**config.mk**
```make
export PLATFORM = asap7
export DESIGN_NAME = ula_8bit_structure
export DESIGN_NICKNAME = d
export VERILOG_FILES = /design/src/rtl/ula_pkg.sv /design/src/rtl/ula_8bit_structure_full_add_sub_1bit.sv /design/src/rtl/ula_8bit_structure.sv
export SDC_FILE = /design/constraint.sdc
export NUM_CORES = 1
export LEC_CHECK = 0
export BUFFER_PORTS_ARGS = -buffer_cell BUFx2_ASAP7_75t_R
export CELL_PAD_IN_SITES_DETAIL_PLACEMENT = 1
export CELL_PAD_IN_SITES_GLOBAL_PLACEMENT = 1
export CORE_MARGIN = 3
export CORE_UTILIZATION = 44
export CORNER = BC
export CTS_BUF_LIST = BUFx2_ASAP7_75t_R
export CTS_CLUSTER_SIZE = 28
export DETAILED_ROUTE_END_ITERATION = 10
export HOLD_SLACK_MARGIN = 10.0
export PLACE_DENSITY_LB_ADDON = 0.1
export SYNTH_ARGS = -nofsm -noshare
export SYNTH_HDL_FRONTEND = slang
export SYNTH_SLANG_ARGS = --single-unit
export TNS_END_PERCENT = 5
```
**constraint.sdc**
```tcl
# times in ps, capacitances in fF
create_clock -name clk -period 290 [get_ports clk]
set_clock_uncertainty 5 [all_clocks]
set_input_delay 29 -clock clk [delete_from_list [all_inputs] [get_ports clk]]
set_output_delay 29 -clock clk [all_outputs]
set_load 10 [all_outputs]
```
**src/rtl/ula_pkg.sv**
```systemverilog
// Shared opcode encoding and datapath width for the 8-bit structural ALU.
package ula_pkg;

   localparam int unsigned ULA_W = 8;

   typedef enum logic [2:0] {
      OP_ADD = 3'b000,
      OP_SUB = 3'b001,
      OP_AND = 3'b010,
      OP_OR  = 3'b011,
      OP_NOT = 3'b100
   } ula_op_e;

endpackage

```
**src/rtl/ula_8bit_structure_full_add_sub_1bit.sv**
```systemverilog
// One-bit cell of the ripple chain: full adder when sub=0, full subtractor when sub=1.
module full_add_sub_1bit (
   input  logic a,
   input  logic b,
   input  logic cin,
   input  logic sub,
   output logic s,
   output logic cout
);

   logic a_eff;

   // Inverting a turns the adder majority into the borrow term (~a&b)|(~a&cin)|(b&cin).
   assign a_eff = a ^ sub;
   assign s     = a ^ b ^ cin;
   assign cout  = (a_eff & b) | (a_eff & cin) | (b & cin);

endmodule

```
**src/rtl/ula_8bit_structure.sv**
```systemverilog
// 8-bit ALU: ripple add/sub chain, per-bit logic gates, opcode mux, one output register.
module ula_8bit_structure
   import ula_pkg::*;
(
   input  logic             clk,
   input  logic             rst,
   input  logic             cin,
   input  logic [ULA_W-1:0] a,
   input  logic [ULA_W-1:0] b,
   input  logic [2:0]       x,
   output logic [ULA_W-1:0] s,
   output logic             cout
);

   logic [ULA_W:0]   chain_c;
   logic [ULA_W-1:0] arith_r;
   logic [ULA_W-1:0] and_r;
   logic [ULA_W-1:0] or_r;
   logic [ULA_W-1:0] not_r;
   logic             sub_sel;
   logic [ULA_W-1:0] s_d;
   logic [ULA_W-1:0] s_q;
   logic             cout_d;
   logic             cout_q;

   assign sub_sel    = (x == OP_SUB);
   assign chain_c[0] = cin;

   for (genvar i = 0; i < ULA_W; i++) begin : g_bit
      full_add_sub_1bit u_cell (
         .a    (a[i]),
         .b    (b[i]),
         .cin  (chain_c[i]),
         .sub  (sub_sel),
         .s    (arith_r[i]),
         .cout (chain_c[i+1])
      );
      assign and_r[i] = a[i] & b[i];
      assign or_r[i]  = a[i] | b[i];
      assign not_r[i] = ~a[i];
   end

   always_comb begin
      s_d    = '0;
      cout_d = 1'b0;
      case (x)
         OP_ADD,
         OP_SUB: begin
            s_d    = arith_r;
            cout_d = chain_c[ULA_W];
         end
         OP_AND:  s_d = and_r;
         OP_OR:   s_d = or_r;
         OP_NOT:  s_d = not_r;
         default: s_d = '0;
      endcase
   end

   always_ff @(posedge clk or posedge rst) begin
      if (rst) begin
         s_q    <= '0;
         cout_q <= 1'b0;
      end else begin
         s_q    <= s_d;
         cout_q <= cout_d;
      end
   end

   assign s    = s_q;
   assign cout = cout_q;

endmodule

```
**asap7_excerpts/config.mk**
```make
# Excerpt of asap7/config.mk
# A value set with ?= is a default, which the design's own settings replace.
export DONT_USE_CELLS          = *x1p*_ASAP7* *xp*_ASAP7*
export DONT_USE_CELLS          += SDF* ICG*
export IO_PLACER_H             ?= M4
export IO_PLACER_V             ?= M5
export PLACE_DENSITY ?= 0.60
export MIN_ROUTING_LAYER       ?= M2
export MIN_CLK_ROUTING_LAYER   ?= M4
export MAX_ROUTING_LAYER       ?= M7
```
**asap7_excerpts/tech.lef**
```lef
# Excerpt of asap7/lef/asap7_tech_1x_201209.lef
LAYER M2
  TYPE ROUTING ;
  DIRECTION HORIZONTAL ;
  WIDTH 0.018 ;
  PITCH 0.045 0.036 ;
END M2
LAYER M3
  TYPE ROUTING ;
  DIRECTION VERTICAL ;
  PITCH 0.036 ;
  WIDTH 0.018 ;
END M3
LAYER M4
  TYPE ROUTING ;
  DIRECTION HORIZONTAL ;
  PITCH 0.048 ;
  WIDTH 0.024 ;
END M4
LAYER M5
  TYPE ROUTING ;
  DIRECTION VERTICAL ;
  PITCH 0.048 ;
  WIDTH 0.024 ;
END M5
LAYER M6
  TYPE ROUTING ;
  DIRECTION HORIZONTAL ;
  PITCH 0.064 ;
  WIDTH 0.032 ;
END M6
LAYER M7
  TYPE ROUTING ;
  DIRECTION VERTICAL ;
  PITCH 0.064 ;
  WIDTH 0.032 ;
  TYPE ROUTING ;
  DIRECTION VERTICAL ;
END M7
# Excerpt of asap7/lef/asap7sc7p5t_28_R_1x_220121a.lef
SITE asap7sc7p5t
  CLASS CORE ;
  SIZE 0.054 BY 0.270 ;
END asap7sc7p5t
```
**asap7_excerpts/setRC.tcl**
```tcl
# Excerpt of asap7/setRC.tcl
# Resistance in kohm and capacitance in fF, per um of wire. Final timing uses extracted values instead.
set_layer_rc -layer M2 -resistance 4.62311E-02 -capacitance 1.84542E-01
set_layer_rc -layer M3 -resistance 3.63251E-02 -capacitance 1.53955E-01
set_layer_rc -layer M4 -resistance 2.03083E-02 -capacitance 1.89434E-01
set_layer_rc -layer M5 -resistance 1.93005E-02 -capacitance 1.71593E-01
set_layer_rc -layer M6 -resistance 1.18619E-02 -capacitance 1.76146E-01
set_layer_rc -layer M7 -resistance 1.25311E-02 -capacitance 1.47030E-01
set_wire_rc -signal -resistance 3.23151E-02 -capacitance 1.73323E-01
set_wire_rc -clock -resistance 5.13971E-02 -capacitance 1.44549E-01
```
**asap7_excerpts/cells.lib**
```liberty
/* Parts of the Liberty data used for synthesis and timing (excerpt, values as in the source). It
   holds, for a selection of cell families, the type with the most total area after synthesis of run
   1. It also covers part of the worst setup path after synthesis of run 1. Delay tables are given
   for some arcs of that path. Further tables are examples, with their first few index points only.
   All files have the units and conditions of the first. Everything else is left out. */
/* asap7/lib/NLDM/asap7sc7p5t_AO_RVT_FF_nldm_211120.lib.gz */
library (asap7sc7p5t_AO_RVT_FF_nldm_211120) {
  delay_model : table_lookup;
  capacitive_load_unit (1,ff);
  leakage_power_unit : "1pW";
  time_unit : "1ps";
  voltage_unit : "1V";
  input_threshold_pct_fall : 50;
  input_threshold_pct_rise : 50;
  nom_temperature : 0;
  nom_voltage : 0.77;
  output_threshold_pct_fall : 50;
  output_threshold_pct_rise : 50;
  slew_lower_threshold_pct_fall : 10;
  slew_lower_threshold_pct_rise : 10;
  slew_upper_threshold_pct_fall : 90;
  slew_upper_threshold_pct_rise : 90;
  operating_conditions (PVT_0P77V_0C) {
    process : 1;
    temperature : 0;
    voltage : 0.77;
  }
  lu_table_template (delay_template_7x7_x1) {
    variable_1 : input_net_transition;
    variable_2 : total_output_net_capacitance;
  }
  cell (AO221x1_ASAP7_75t_R) {
    area : 0.1458;
    leakage_power () {
      value : 77.6341;
    }
    pin (Y) {
      direction : output;
      function : "(A1 * A2) + (B1 * B2) + (C)";
    }
    pin (A1) {
      direction : input;
      capacitance : 0.524398;
      rise_capacitance : 0.51688;
      fall_capacitance : 0.524398;
    }
    pin (A2) {
      direction : input;
      capacitance : 0.490212;
      rise_capacitance : 0.487368;
      fall_capacitance : 0.490212;
    }
    pin (B1) {
      direction : input;
      capacitance : 0.570435;
      rise_capacitance : 0.570421;
      fall_capacitance : 0.570435;
    }
    pin (B2) {
      direction : input;
      capacitance : 0.537586;
      rise_capacitance : 0.537586;
      fall_capacitance : 0.532511;
    }
    pin (C) {
      direction : input;
      capacitance : 0.534412;
      rise_capacitance : 0.526688;
      fall_capacitance : 0.534412;
    }
  }
  cell (AO31x2_ASAP7_75t_R) {
    area : 0.23328;
    pin (Y) {
      direction : output;
      function : "(A1 * A2 * A3) + (B)";
      timing () {
        related_pin : "A1";
        timing_sense : positive_unate;
        timing_type : combinational;
        cell_fall (delay_template_7x7_x1) {
          index_1 ("5, 10, 20, 40, 80, 160, 320");
          index_2 ("1.44, 2.88, 5.76, 11.52, 23.04, 46.08, 92.16");
          values ( \
            "13.1219, 15.3177, 19.0774, 25.9905, 39.4382, 66.1905, 119.638", \
            "14.2453, 16.4174, 20.1762, 27.0879, 40.5299, 67.2787, 120.725", \
            "16.1041, 18.3111, 22.131, 29.0511, 42.5077, 69.2531, 122.701", \
            "18.8066, 21.1209, 25.0347, 32.0622, 45.6251, 72.3985, 125.818", \
            "22.698, 25.1422, 29.1834, 36.3708, 49.9207, 76.7904, 130.236", \
            "28.1766, 30.8727, 35.1494, 42.4562, 56.0509, 82.9495, 136.616", \
            "35.6622, 38.7697, 43.567, 51.3247, 65.2542, 92.2378, 145.667" \
          );
        }
      }
    }
    pin (A1) {
      direction : input;
      capacitance : 1.23661;
      rise_capacitance : 1.22024;
      fall_capacitance : 1.23661;
    }
    pin (A2) {
      direction : input;
      capacitance : 1.15767;
      rise_capacitance : 1.15767;
      fall_capacitance : 1.15603;
    }
    pin (A3) {
      direction : input;
      capacitance : 1.1476;
      rise_capacitance : 1.1476;
      fall_capacitance : 1.14603;
    }
    pin (B) {
      direction : input;
      capacitance : 0.995971;
      rise_capacitance : 0.995971;
      fall_capacitance : 0.99529;
    }
  }
}
/* asap7/lib/NLDM/asap7sc7p5t_INVBUF_RVT_FF_nldm_220122.lib.gz */
library (asap7sc7p5t_INVBUF_RVT_FF_nldm_211120) {
  lu_table_template (delay_template_7x7_x1) {
    variable_1 : input_net_transition;
    variable_2 : total_output_net_capacitance;
  }
  power_lut_template (power_template_7x7_x1) {
    variable_1 : input_transition_time;
    variable_2 : total_output_net_capacitance;
  }
  cell (INVx1_ASAP7_75t_R) {
    area : 0.04374;
    leakage_power () {
      value : 32.6162;
    }
    pin (Y) {
      direction : output;
      function : "!A";
      timing () {
        related_pin : "A";
        timing_sense : negative_unate;
        timing_type : combinational;
        cell_fall (delay_template_7x7_x1) {
          index_1 ("5, 10, 20, 40, 80, 160, 320");
          index_2 ("0.72, 1.44, 2.88, 5.76, 11.52, 23.04, 46.08");
          values ( \
            "4.69356, 6.37879, 9.72935, 16.3992, 29.7051, 56.2699, 109.458", \
            "5.91043, 7.93671, 11.3697, 17.9746, 31.2557, 57.8164, 110.967", \
            "7.4414, 10.1602, 14.3589, 21.2492, 34.4354, 61.0358, 114.182", \
            "9.35102, 13.0167, 18.6943, 27.2499, 40.9069, 67.4718, 120.526", \
            "11.6061, 16.525, 24.021, 35.6269, 53.035, 80.1167, 133.667", \
            "14.0438, 20.6049, 30.6629, 45.8437, 69.4384, 104.651, 159.314", \
            "15.9662, 24.7547, 38.2493, 58.9832, 90.5531, 137.12, 207.424" \
          );
        }
      }
      internal_power () {
        related_pin : "A";
        rise_power (power_template_7x7_x1) {
          index_1 ("5, 10");
          index_2 ("0.72, 1.44, 2.88");
          values ( \
            "0.156114, 0.160783, 0.164614", \
            "0.150311, 0.153121, 0.155965" \
          );
        }
      }
    }
    pin (A) {
      direction : input;
      capacitance : 0.683716;
      rise_capacitance : 0.683678;
      fall_capacitance : 0.683716;
    }
  }
}
/* asap7/lib/NLDM/asap7sc7p5t_SEQ_RVT_FF_nldm_220123.lib */
library (asap7sc7p5t_SEQ_RVT_FF_nldm_220123) {
  power_lut_template (passive_power_template_7x1) {
    variable_1 : input_transition_time;
  }
  cell (DFFASRHQNx1_ASAP7_75t_R) {
    area : 0.37908;
    leakage_power () {
      value : 190.671;
    }
    pin (QN) {
      direction : output;
      function : "IQN";
    }
    pin (CLK) {
      direction : input;
      capacitance : 0.503152;
      rise_capacitance : 0.503152;
      fall_capacitance : 0.502958;
      internal_power () {
        when : "(!D * !RESETN * !SETN * !QN)";
        rise_power (passive_power_template_7x1) {
          index_1 ("5, 10, 20");
          values ( \
            "0.3345, 0.32966, 0.324972" \
          );
        }
      }
    }
    pin (D) {
      direction : input;
      capacitance : 0.623429;
      rise_capacitance : 0.623429;
      fall_capacitance : 0.620511;
    }
    pin (RESETN) {
      direction : input;
      capacitance : 0.802909;
      rise_capacitance : 0.802909;
      fall_capacitance : 0.800303;
    }
    pin (SETN) {
      direction : input;
      capacitance : 1.16446;
      rise_capacitance : 1.16211;
      fall_capacitance : 1.16446;
    }
    ff (IQN,IQNN) {
      clear : "!SETN";
      clocked_on : "CLK";
      next_state : "!D";
      preset : "!RESETN";
    }
  }
}
```
# --- Use of the excerpt's cells after synthesis of run 1 ---
synth_cells_by_type:
  columns: ["lib_cell", "count", "total_area_um2"]
  rows:
  - ["DFFASRHQNx1", 9, 3.412]
  - ["INVx1", 31, 1.356]
  - ["AO221x1", 8, 1.166]
  - ["AO31x2", 1, 0.233]
  - ["types not in the excerpt (31)", 118, 13.239]
  - ["total", 167, 19.406]

# --- Slew, load and delay along the worst setup path after synthesis of run 1 ---
# OpenSTA, ideal clock, no wires.
synth_path_start:
  path_type: "input port to flip-flop"
  port_arrival_ps: 29.0
synth_path_arcs:
  columns: ["lib_cell", "arc", "edges", "input_slew_ps", "load_cap_fF", "arc_delay_ps", "t_out_ps"]
  rows:
  - ["BUFx2", "A -> Y", "rise -> rise", 0.0, 5.26, 17.0, 46.0]
  - ["INVx1", "A -> Y", "rise -> fall", 18.5, 3.33, 15.0, 61.0]
  - ["OA211x2", "A1 -> Y", "fall -> fall", 19.9, 0.61, 23.9, 84.9]
  - ["OR3x1", "B -> Y", "fall -> fall", 9.2, 1.06, 21.3, 106.2]
  - ["OA211x2", "B -> Y", "fall -> fall", 10.2, 1.14, 26.6, 132.8]
  - ["OR2x2", "A -> Y", "fall -> fall", 10.5, 1.24, 17.6, 150.4]
  - ["AO31x2", "A1 -> Y", "fall -> fall", 7.5, 2.54, 15.4, 165.7]
  - ["AND4x1", "D -> Y", "fall -> fall", 9.5, 0.57, 13.0, 178.8]
  - ["OR5x1", "A -> Y", "fall -> fall", 5.7, 0.56, 24.3, 203.1]
  - ["OR5x1", "E -> Y", "fall -> fall", 10.5, 0.62, 32.0, 235.0]
synth_path_end:
  arrival_ps: 235.0
  required_ps: 278.7
  setup_slack_ps: 43.6

==> impl_metrics.toml, run 1 <==
[run_status]
outcome = "completed"

[logic_synthesis]
yosysUniqueCellTypes = 35
synthesis.area_um2 = 19.4
synth_cells = 167
ys_ff_latch = 9
yosysSeqAreaShare_pct = 17.6
yosysWarningCount = 1
syn_area_per_cell_um2 = 0.116

[clock_tree]
post_cts.repair.setup_buffers = 0
cts_resized = 0
cts_made_buffers = 3
cts_tree = "built"
clk_pin_slew_worst_paths_ps = 13
cts_max_level = 1
clockBufferDepth = 2
root_buffer = "BUFx2"
clock_sinks = 9

[drt]
wl_per_cell_um = 2.07
vias_per_cell = 6.86
antenna_left = 0
route.detailed.drc = 0
wl_um = 520
via_count = 1722
drt_iter0_markers = 56
dr.pass1.iters = 4

[finish]
syn_to_final_growth_pct = 19.5
final_nets = 228
fin_util_pct = 56.7
drive_above_1_share_pct = 40.5
diodes = 0

[floorplanning]
pin_count = 31
design.core.area_um2 = 40.9
fp.dieW_um = 12.6
die_y_um = 12.6
initial_utilization_pct = 47.4
rows = 23
die_area_um2 = 160

[sta]
layout_setup_ws_ps = 50.8
rsz0062_at_grt = "false"
finalCriticalPeriod_ps = 239
relSlewSlack_pct = 83.5
timing.hold.ws_ps = 17.9
worst_pin_slew_ps = 52.9
fin_tns_setup_ps = 0
report.final.slew_viol_count = 0
fin_crit_sh_pct = 82.5
hold_violations = 0
fmax_mhz = 4180
setup_violations = 0

[grt]
grt_pass1_wl_um = 808
overflow = 0
track_usage_pct = 3.80
grt_pass1_vias = 1711
grt_max_degree = 15

[hold_path]
hp-class = "input pin to async pin"

[pwr]
vdd_ir_drop_max_uv = 1910
finalPower_uw = 206
power_density_mw_per_mm2 = 8890
p_leak_uw = 0.0127

[place]
dp_slack_ps = 21.8
io_buffers = 30
dp_hpwl_um = 433
place_congestion = 0.489

[worst_setup_path]
cp_max_fo = 11
critical_path_arrival_ps = 257
start_kind = "input pin"
worst_setup_path_end_kind = "register"
crit_type = "input pin to register"
crit_required_ps = 308

[flow_run]
maxCapViolCount = 0
-- placed cells by master, fill, tap and decap left out, types with 3 or more instances in the layout --
| cell type | n |
|---|---|
| BUFx2 | 35 |
| INVx1 | 31 |
| AND3x1 | 11 |
| AO21x1 | 10 |
| DFFASRHQNx1 | 9 |
| TIEHIx1 | 9 |
| AND4x1 | 8 |
| AO221x1 | 8 |
| AND2x2 | 7 |
| AO32x1 | 7 |
| OA21x2 | 6 |
| XNOR2x2 | 5 |
| OA211x2 | 5 |
| NOR2x1 | 5 |
| MAJx2 | 5 |
| OR3x1 | 4 |
| OR2x2 | 4 |
| XNOR2x1 | 4 |
| OA22x2 | 4 |
| NOR3x1 | 4 |
| BUFx3 | 4 |
| OR4x1 | 3 |
-- worst max-delay path, cell delays in order --
cell,delay (ps)
BUFx2,23
INVx1,20
OA211x2,26
OR3x1,22
OA211x2,28
OR2x2,18
AO31x2,16
AND4x1,14
OR5x1,25
OR5x1,34
-- power breakdown --
group	switching [uW]	leakage, uW	total [uW]	internal [uW]
combinational	73.3	0.0115	128	55.2
sequential	1.57	0.00101	43.8	42.3
clock	15.7	0.000174	33.9	18.2
-- sequential cells by signal, indices dropped and copies added, names as in the netlist --
signal / count
s: 8
cout: 1
-- per-stage QoR --
step           std cells  instance area (um^2)
6_report             251                  23.2
3_3_place_gp         246                  22.8
5_1_grt              251                  23.2
2_1_floorplan        175                  19.8
4_1_cts              251                  23.2
3_5_place_dp         246                  22.8
-- area by class of cell --
type | instances | area, um^2
Fill cell | 337 | 17.7
Multi-Input combinational cell | 117 | 13.8
Sequential cell | 9 | 3.41
Timing Repair Buffer | 35 | 2.61
Inverter | 31 | 1.36
Tap cell | 46 | 1.34
Tie cell | 9 | 0.394
Clock buffer | 4 | 0.292
-- cells by family (layout without fill, tap and decap cells) --
family	Yosys count	in the layout	share of synthesized area (%)
buffers and inverters	40	70	11.1
AOI/OAI and AO/OA	48	48	30.6
and+or+nand+nor	53	53	27.7
xor gates and xnor gates	11	11	9.39
other	1	9	0.225
DFF	9	9	17.6
adders and majority gates	5	5	3.38
-- synth_stat cells (all sizes together) --
cell type   n  area [um^2]
NOR3        4        0.642
AOI21       1        0.117
OA211       5        0.583
OR5         2        0.233
AO22        2        0.262
NOR2        6        0.583
AND4        8        0.816
OA22        4        0.583
OR4         3        0.306
MAJ         5        0.656
OA21        6        0.612
TIEHI       1       0.0437
XOR2        2        0.321
AO211       1        0.233
AO32        7        0.816
AND3       11        0.962
OA31        1        0.219
AND5        1        0.117
BUF         9        0.802
OAI21       2        0.233
AO221       8         1.17
OR2         5        0.525
DFFASRHQN   9         3.41
AO21       10        0.875
INV        31         1.36
AND2        8        0.758
NAND2       1       0.0875
AO31        1        0.233
OR3         4        0.350
XNOR2       9         1.50
-- metal layers --
layer	track usage, %	up-vias	part of all wire, %	wire length, um
M1	-	668	-	-
M2	7.59	915	35	182
M3	7.24	107	45	236
M4	1.59	32	11	55
M5	2.19	0	8.7	45
M6	0	0	0	0
M7	0	-	0	0
-- worst max-delay path by stage --
stage / start / end / slack, ps / cells after the start
after floorplan: x[0] / s[5] / 44 / 10
after global placement: x[0] / s[5] / 25 / 10
after detailed placement: x[0] / s[5] / 22 / 10
after CTS: x[0] / s[5] / 51 / 10
after global routing: x[0] / s[5] / 47 / 10
final: x[0] / s[5] / 51 / 10
-- repair_timing --
action | 4_1_cts | 5_1_grt
hold buffers | 1 | 0
endpoints found under the setup margin | 0 | 0
hold endpoints to repair | 9 | 0
(Power assumes the default switching activity.)
==> run 2: changes to the inputs <==
==> constraint.sdc (replaced) <==
# times in ps, capacitances in fF
create_clock -name clk -period 230 [get_ports clk]
set_clock_uncertainty 5 [all_clocks]
set_input_delay 23 -clock clk [delete_from_list [all_inputs] [get_ports clk]]
set_output_delay 23 -clock clk [all_outputs]
set_load 10 [all_outputs]
==> impl_metrics.toml, run 2 (synthesized netlist as in run 1, its figures left out) <==
[worst_setup_path]
worst_setup_path_end_kind = "register"
crit_type = "input pin to register"
crit_required_ps = 250
critical_path_arrival_ps = 241
cp-startpoint = "x[2]"
start_kind = "input pin"
cp_max_fo = 7

[place]
dp_hpwl_um = 468
place_congestion = 0.488
io_buffers = 30
dpl_cell_area_um2 = 24.2

[clock_tree]
cts_tree = "built"
root_buffer = "BUFx2"
post_cts.repair.setup_buffers = 0
cts_max_level = 1
cts_made_buffers = 3
clockBufferDepth = 2
clock_sinks = 9
clk_pin_slew_worst_paths_ps = 14

[drt]
vias_per_cell = 6.72
wl_per_cell_um = 2.03
wl_m2_um = 183
m3_length_um = 260
wl_m4_um = 57
route.detailed.drc = 0
antenna_left = 0
dr.pass1.iters = 4
drt_iter0_markers = 47
top_layer = "M5"
wl_um = 541
via_count = 1794

[run_status]
outcome = "completed"

[floorplanning]
die_y_um = 12.6
die_area_um2 = 160
pin_count = 31
rows = 23
design.core.area_um2 = 40.9
initial_utilization_pct = 47.4
fp.dieW_um = 12.6

[grt]
grt_pass1_vias = 1753
grt_pass1_wl_um = 847
track_usage_pct = 4.04
grt_max_degree = 16
overflow = 0

[sta]
fin_crit_sh_pct = 96.2
relSlewSlack_pct = 82.6
setup_violations = 0
report.final.slew_viol_count = 0
hold_violations = 0
rsz0062_at_grt = "false"
fin_tns_setup_ps = 0
finalCriticalPeriod_ps = 221
worst_pin_slew_ps = 55.7
fmax_mhz = 4520

[finish]
largest_reg_flops = 8
drive_above_1_share_pct = 45.2
final_cell_mix = "BUFx2, INVx1, BUFx3"
fill_cells = 339
multi_input_area_um2 = 13.8
syn_to_final_growth_pct = 26.8
diodes = 0
final_nets = 244
final_common_cell = "BUFx2"
final_area_um2 = 24.6
seq_area_um2 = 3.41

[pwr]
power_density_mw_per_mm2 = 11000
p_leak_uw = 0.0138
vdd_ir_drop_max_uv = 2520

[flow_run]
maxCapViolCount = 0

[hold_path]
hp-class = "input pin to async pin"
==> run 2: cell count changes in the layout (fill, tap and decap cells not counted) <==
cell,previous run,this run
INVx1,31,30
INVx2,0,1
BUFx3,4,20
==> run 2: cell type report <==
| type | count | area share, % |
|---|---|---|
| inverter | 31 | 5.57 |
| tap | 46 | 5.45 |
| timing repair buffer | 51 | 16.3 |
| sequential | 9 | 13.9 |
| tie | 9 | 1.60 |
| clock buffer | 4 | 1.18 |
| multi-input combinational | 117 | 56.0 |
==> run 2: repair_timing <==
action / in CTS / in global routing
endpoints found under the setup margin: 0 / 0
resized for setup: 0 / 0
hold buffers: 1 / 0
hold endpoints to repair: 9 / 0
==> run 2: final timing paths <==
path	to	cells after the start	slack (ps)
worst max-delay path	s[4]	10	9
worst min-delay path	s[5]	3	12
max in group asynchronous	s[6]	3	197
min in group clk	s[4]	3	17
==> run 2: critical path, cell delays in order <==
cell and delay [ps]:
BUFx2 16, NOR2x2 15, AND2x4 22, XNOR2x1 20
OA211x2 30, AO221x1 30, XNOR2x1 21, OA22x2 20
AO221x1 19, AO32x1 22
==> run 2: power breakdown <==
group	leakage, uW	switching [uW]	internal, uW
sequential	0.00101	2.02	53.3
clock	0.000174	20.5	23.0
combinational	0.0126	94.7	78.3
total	0.0138	117	155
==> run 2: per-layer routing <==
layer / track usage (%) / up-vias
M2: 7.74 / 961
M7: 0 / -
M6: 0 / 0
M5: 1.94 / 0
M4: 1.50 / 29
M3: 8.39 / 104
M1: - / 700
==> run 2: metrics by stage <==
step	util, %	instances	setup slack [ps]	hold WS (ps)	total power (uW)
floorplan	-	175	-7.50	15.1	189
global placement	59.3	262	-15.9	29.7	226
detailed placement	59.3	262	-19.7	30.3	230
CTS	60.2	267	11.1	11.5	273
global route	60.2	267	6.08	11.8	282
finish	60.2	267	8.71	11.7	272
==> run 3: changes to the inputs <==
--- a/config.mk
+++ b/config.mk
@@ -5,7 +5,7 @@
 export SDC_FILE = /design/constraint.sdc
 export NUM_CORES = 1
 export LEC_CHECK = 0
-export BUFFER_PORTS_ARGS = -buffer_cell BUFx2_ASAP7_75t_R
+export BUFFER_PORTS_ARGS = -buffer_cell BUFx4_ASAP7_75t_R
 export CELL_PAD_IN_SITES_DETAIL_PLACEMENT = 1
 export CELL_PAD_IN_SITES_GLOBAL_PLACEMENT = 1
 export CORE_MARGIN = 3
==> impl_metrics.toml, run 3 (synthesized netlist as in run 1, its figures left out) <==
[worst_setup_path]
cp_num_cells = 10
cp_num_buf_inv = 1
start_kind = "input pin"
critical-path-top-delay-family = "compound AO/OA/AOI/OAI gates"
worstPathCellList = "BUFx4 -> NOR2x2 -> AND2x4 -> XNOR2x1 -> OA211x2 -> AO221x1 -> XNOR2x1 -> OA22x2 -> AO221x1 -> AO32x1"
worst_setup_path_end_kind = "register"
critPathMaxStageDelay_ps = 30
critical_path_arrival_ps = 240
cp_max_fo = 7
slowest_stage = "OA211x2"
crit_required_ps = 250
crit_type = "input pin to register"
cp-startpoint = "x[2]"

[place]
place_congestion = 0.494
dpl_cell_area_um2 = 25.3
io_buffers = 30
dp_hpwl_um = 466

[pwr]
netSwitchingFraction_pct = 41.8
intPower_uw = 165
pwr-share-seq_pct = 19.5
p_switching_uw = 119
p_clk_share_pct = 15.7
vdd_ir_drop_max_uv = 2900
power_density_mw_per_mm2 = 11100
combPwrFrac_pct = 64.8
p_leak_uw = 0.0149

[drt]
route.detailed.drc = 0
wl_um = 542
vias_per_cell = 6.58
wl_per_cell_um = 2.01
via_count = 1770
antenna_left = 0
drt_iter0_markers = 58
dr.pass1.iters = 4

[finish]
final_nets = 246
seq_area_um2 = 3.41
final_area_um2 = 25.7
fin_util_pct = 62.7
largest_reg_flops = 8
drive_above_1_share_pct = 45.7
fill_cells = 362
syn_to_final_growth_pct = 32.2
multi_input_area_um2 = 13.8
final_cell_mix = "INVx1, BUFx4, BUFx3"
diodes = 0

[hold_path]
hp-class = "input pin to async pin"

[sta]
worst_pin_slew_ps = 55.1
relSlewSlack_pct = 82.8
rsz0062_at_grt = "false"
fmax_mhz = 4530
setup_violations = 0
fin_crit_sh_pct = 96.0
report.final.slew_viol_count = 0
hold_violations = 0
timing.hold.ws_ps = 16.1
finalCriticalPeriod_ps = 221

[clock_tree]
cts_made_buffers = 3
post_cts.repair.setup_buffers = 0
cts_resized = 0
cts_tree = "built"
cts_hold_buf = 1
root_buffer = "BUFx2"
clk_pin_slew_worst_paths_ps = 14
cts_max_level = 1
clockBufferDepth = 2
clock_sinks = 9

[floorplanning]
die_y_um = 12.6
initial_utilization_pct = 47.4
pin_count = 31
die_area_um2 = 160
design.core.area_um2 = 40.9
fp.dieW_um = 12.6
rows = 23

[flow_run]
maxCapViolCount = 0

[grt]
grt_max_degree = 16
overflow = 0
grt_pass1_wl_um = 867
track_usage_pct = 4.13
grt_pass1_vias = 1782

[run_status]
outcome = "completed"
==> run 3: cell types whose count changed in the layout (fill, tap and decap cells not counted) <==
| cell | change |
|---|---|
| BUFx2 | -30 |
| BUFx3 | +2 |
| BUFx4 | +30 |
==> run 3: worst paths after layout <==
path | endpoint
worst max-delay path | s[4]
worst min-delay path | s[2]
max in group asynchronous | s[1]
min in group clk | s[4]
==> run 3: worst min-delay path, delay by kind of cell <==
| kind | cells | cell delay [ps] |
|---|---|---|
| buffers and inverters | 3 | 51 |
==> run 3: per-stage QoR <==
stage	total power, uW	TNS (ps)	cells	worst slack (ps)
2_1_floorplan	189	-22.4	175	-7.50
3_3_place_gp	237	-67.9	264	-18.4
3_5_place_dp	240	-82.7	264	-20.4
4_1_cts	286	0	269	11.3
5_1_grt	296	0	269	5.85
6_report	284	0	269	9.09
==> run 3: cell type report <==
| cell class | instances | area share (%) |
|---|---|---|
| tie cells | 9 | 1.53 |
| clock buffers | 4 | 1.14 |
| flip-flops and latches | 9 | 13.3 |
| well taps | 46 | 5.23 |
| inverters | 31 | 5.34 |
| multi-input cells | 117 | 53.8 |
| repair buffers | 53 | 19.7 |
==> run 3: power by group through the flow <==
stage          combinational (uW)  sequential (uW)  clock (uW)
6_report                      184             55.3        44.5
3_5_place_dp                  184             56.4           0
2_1_floorplan                 133             56.1           0
3_3_place_gp                  180             56.3           0
5_1_grt                       191             55.7        49.0
4_1_cts                       185             55.4        45.6
==> run 3: layer usage <==
metal / vias up / track usage [%] / wire, um
M7: - / 0 / 0
M6: 0 / 0 / 0
M5: 0 / 1.94 / 35
M4: 20 / 1.74 / 56
M3: 93 / 8.45 / 260
M2: 955 / 7.93 / 189
M1: 702 / - / -
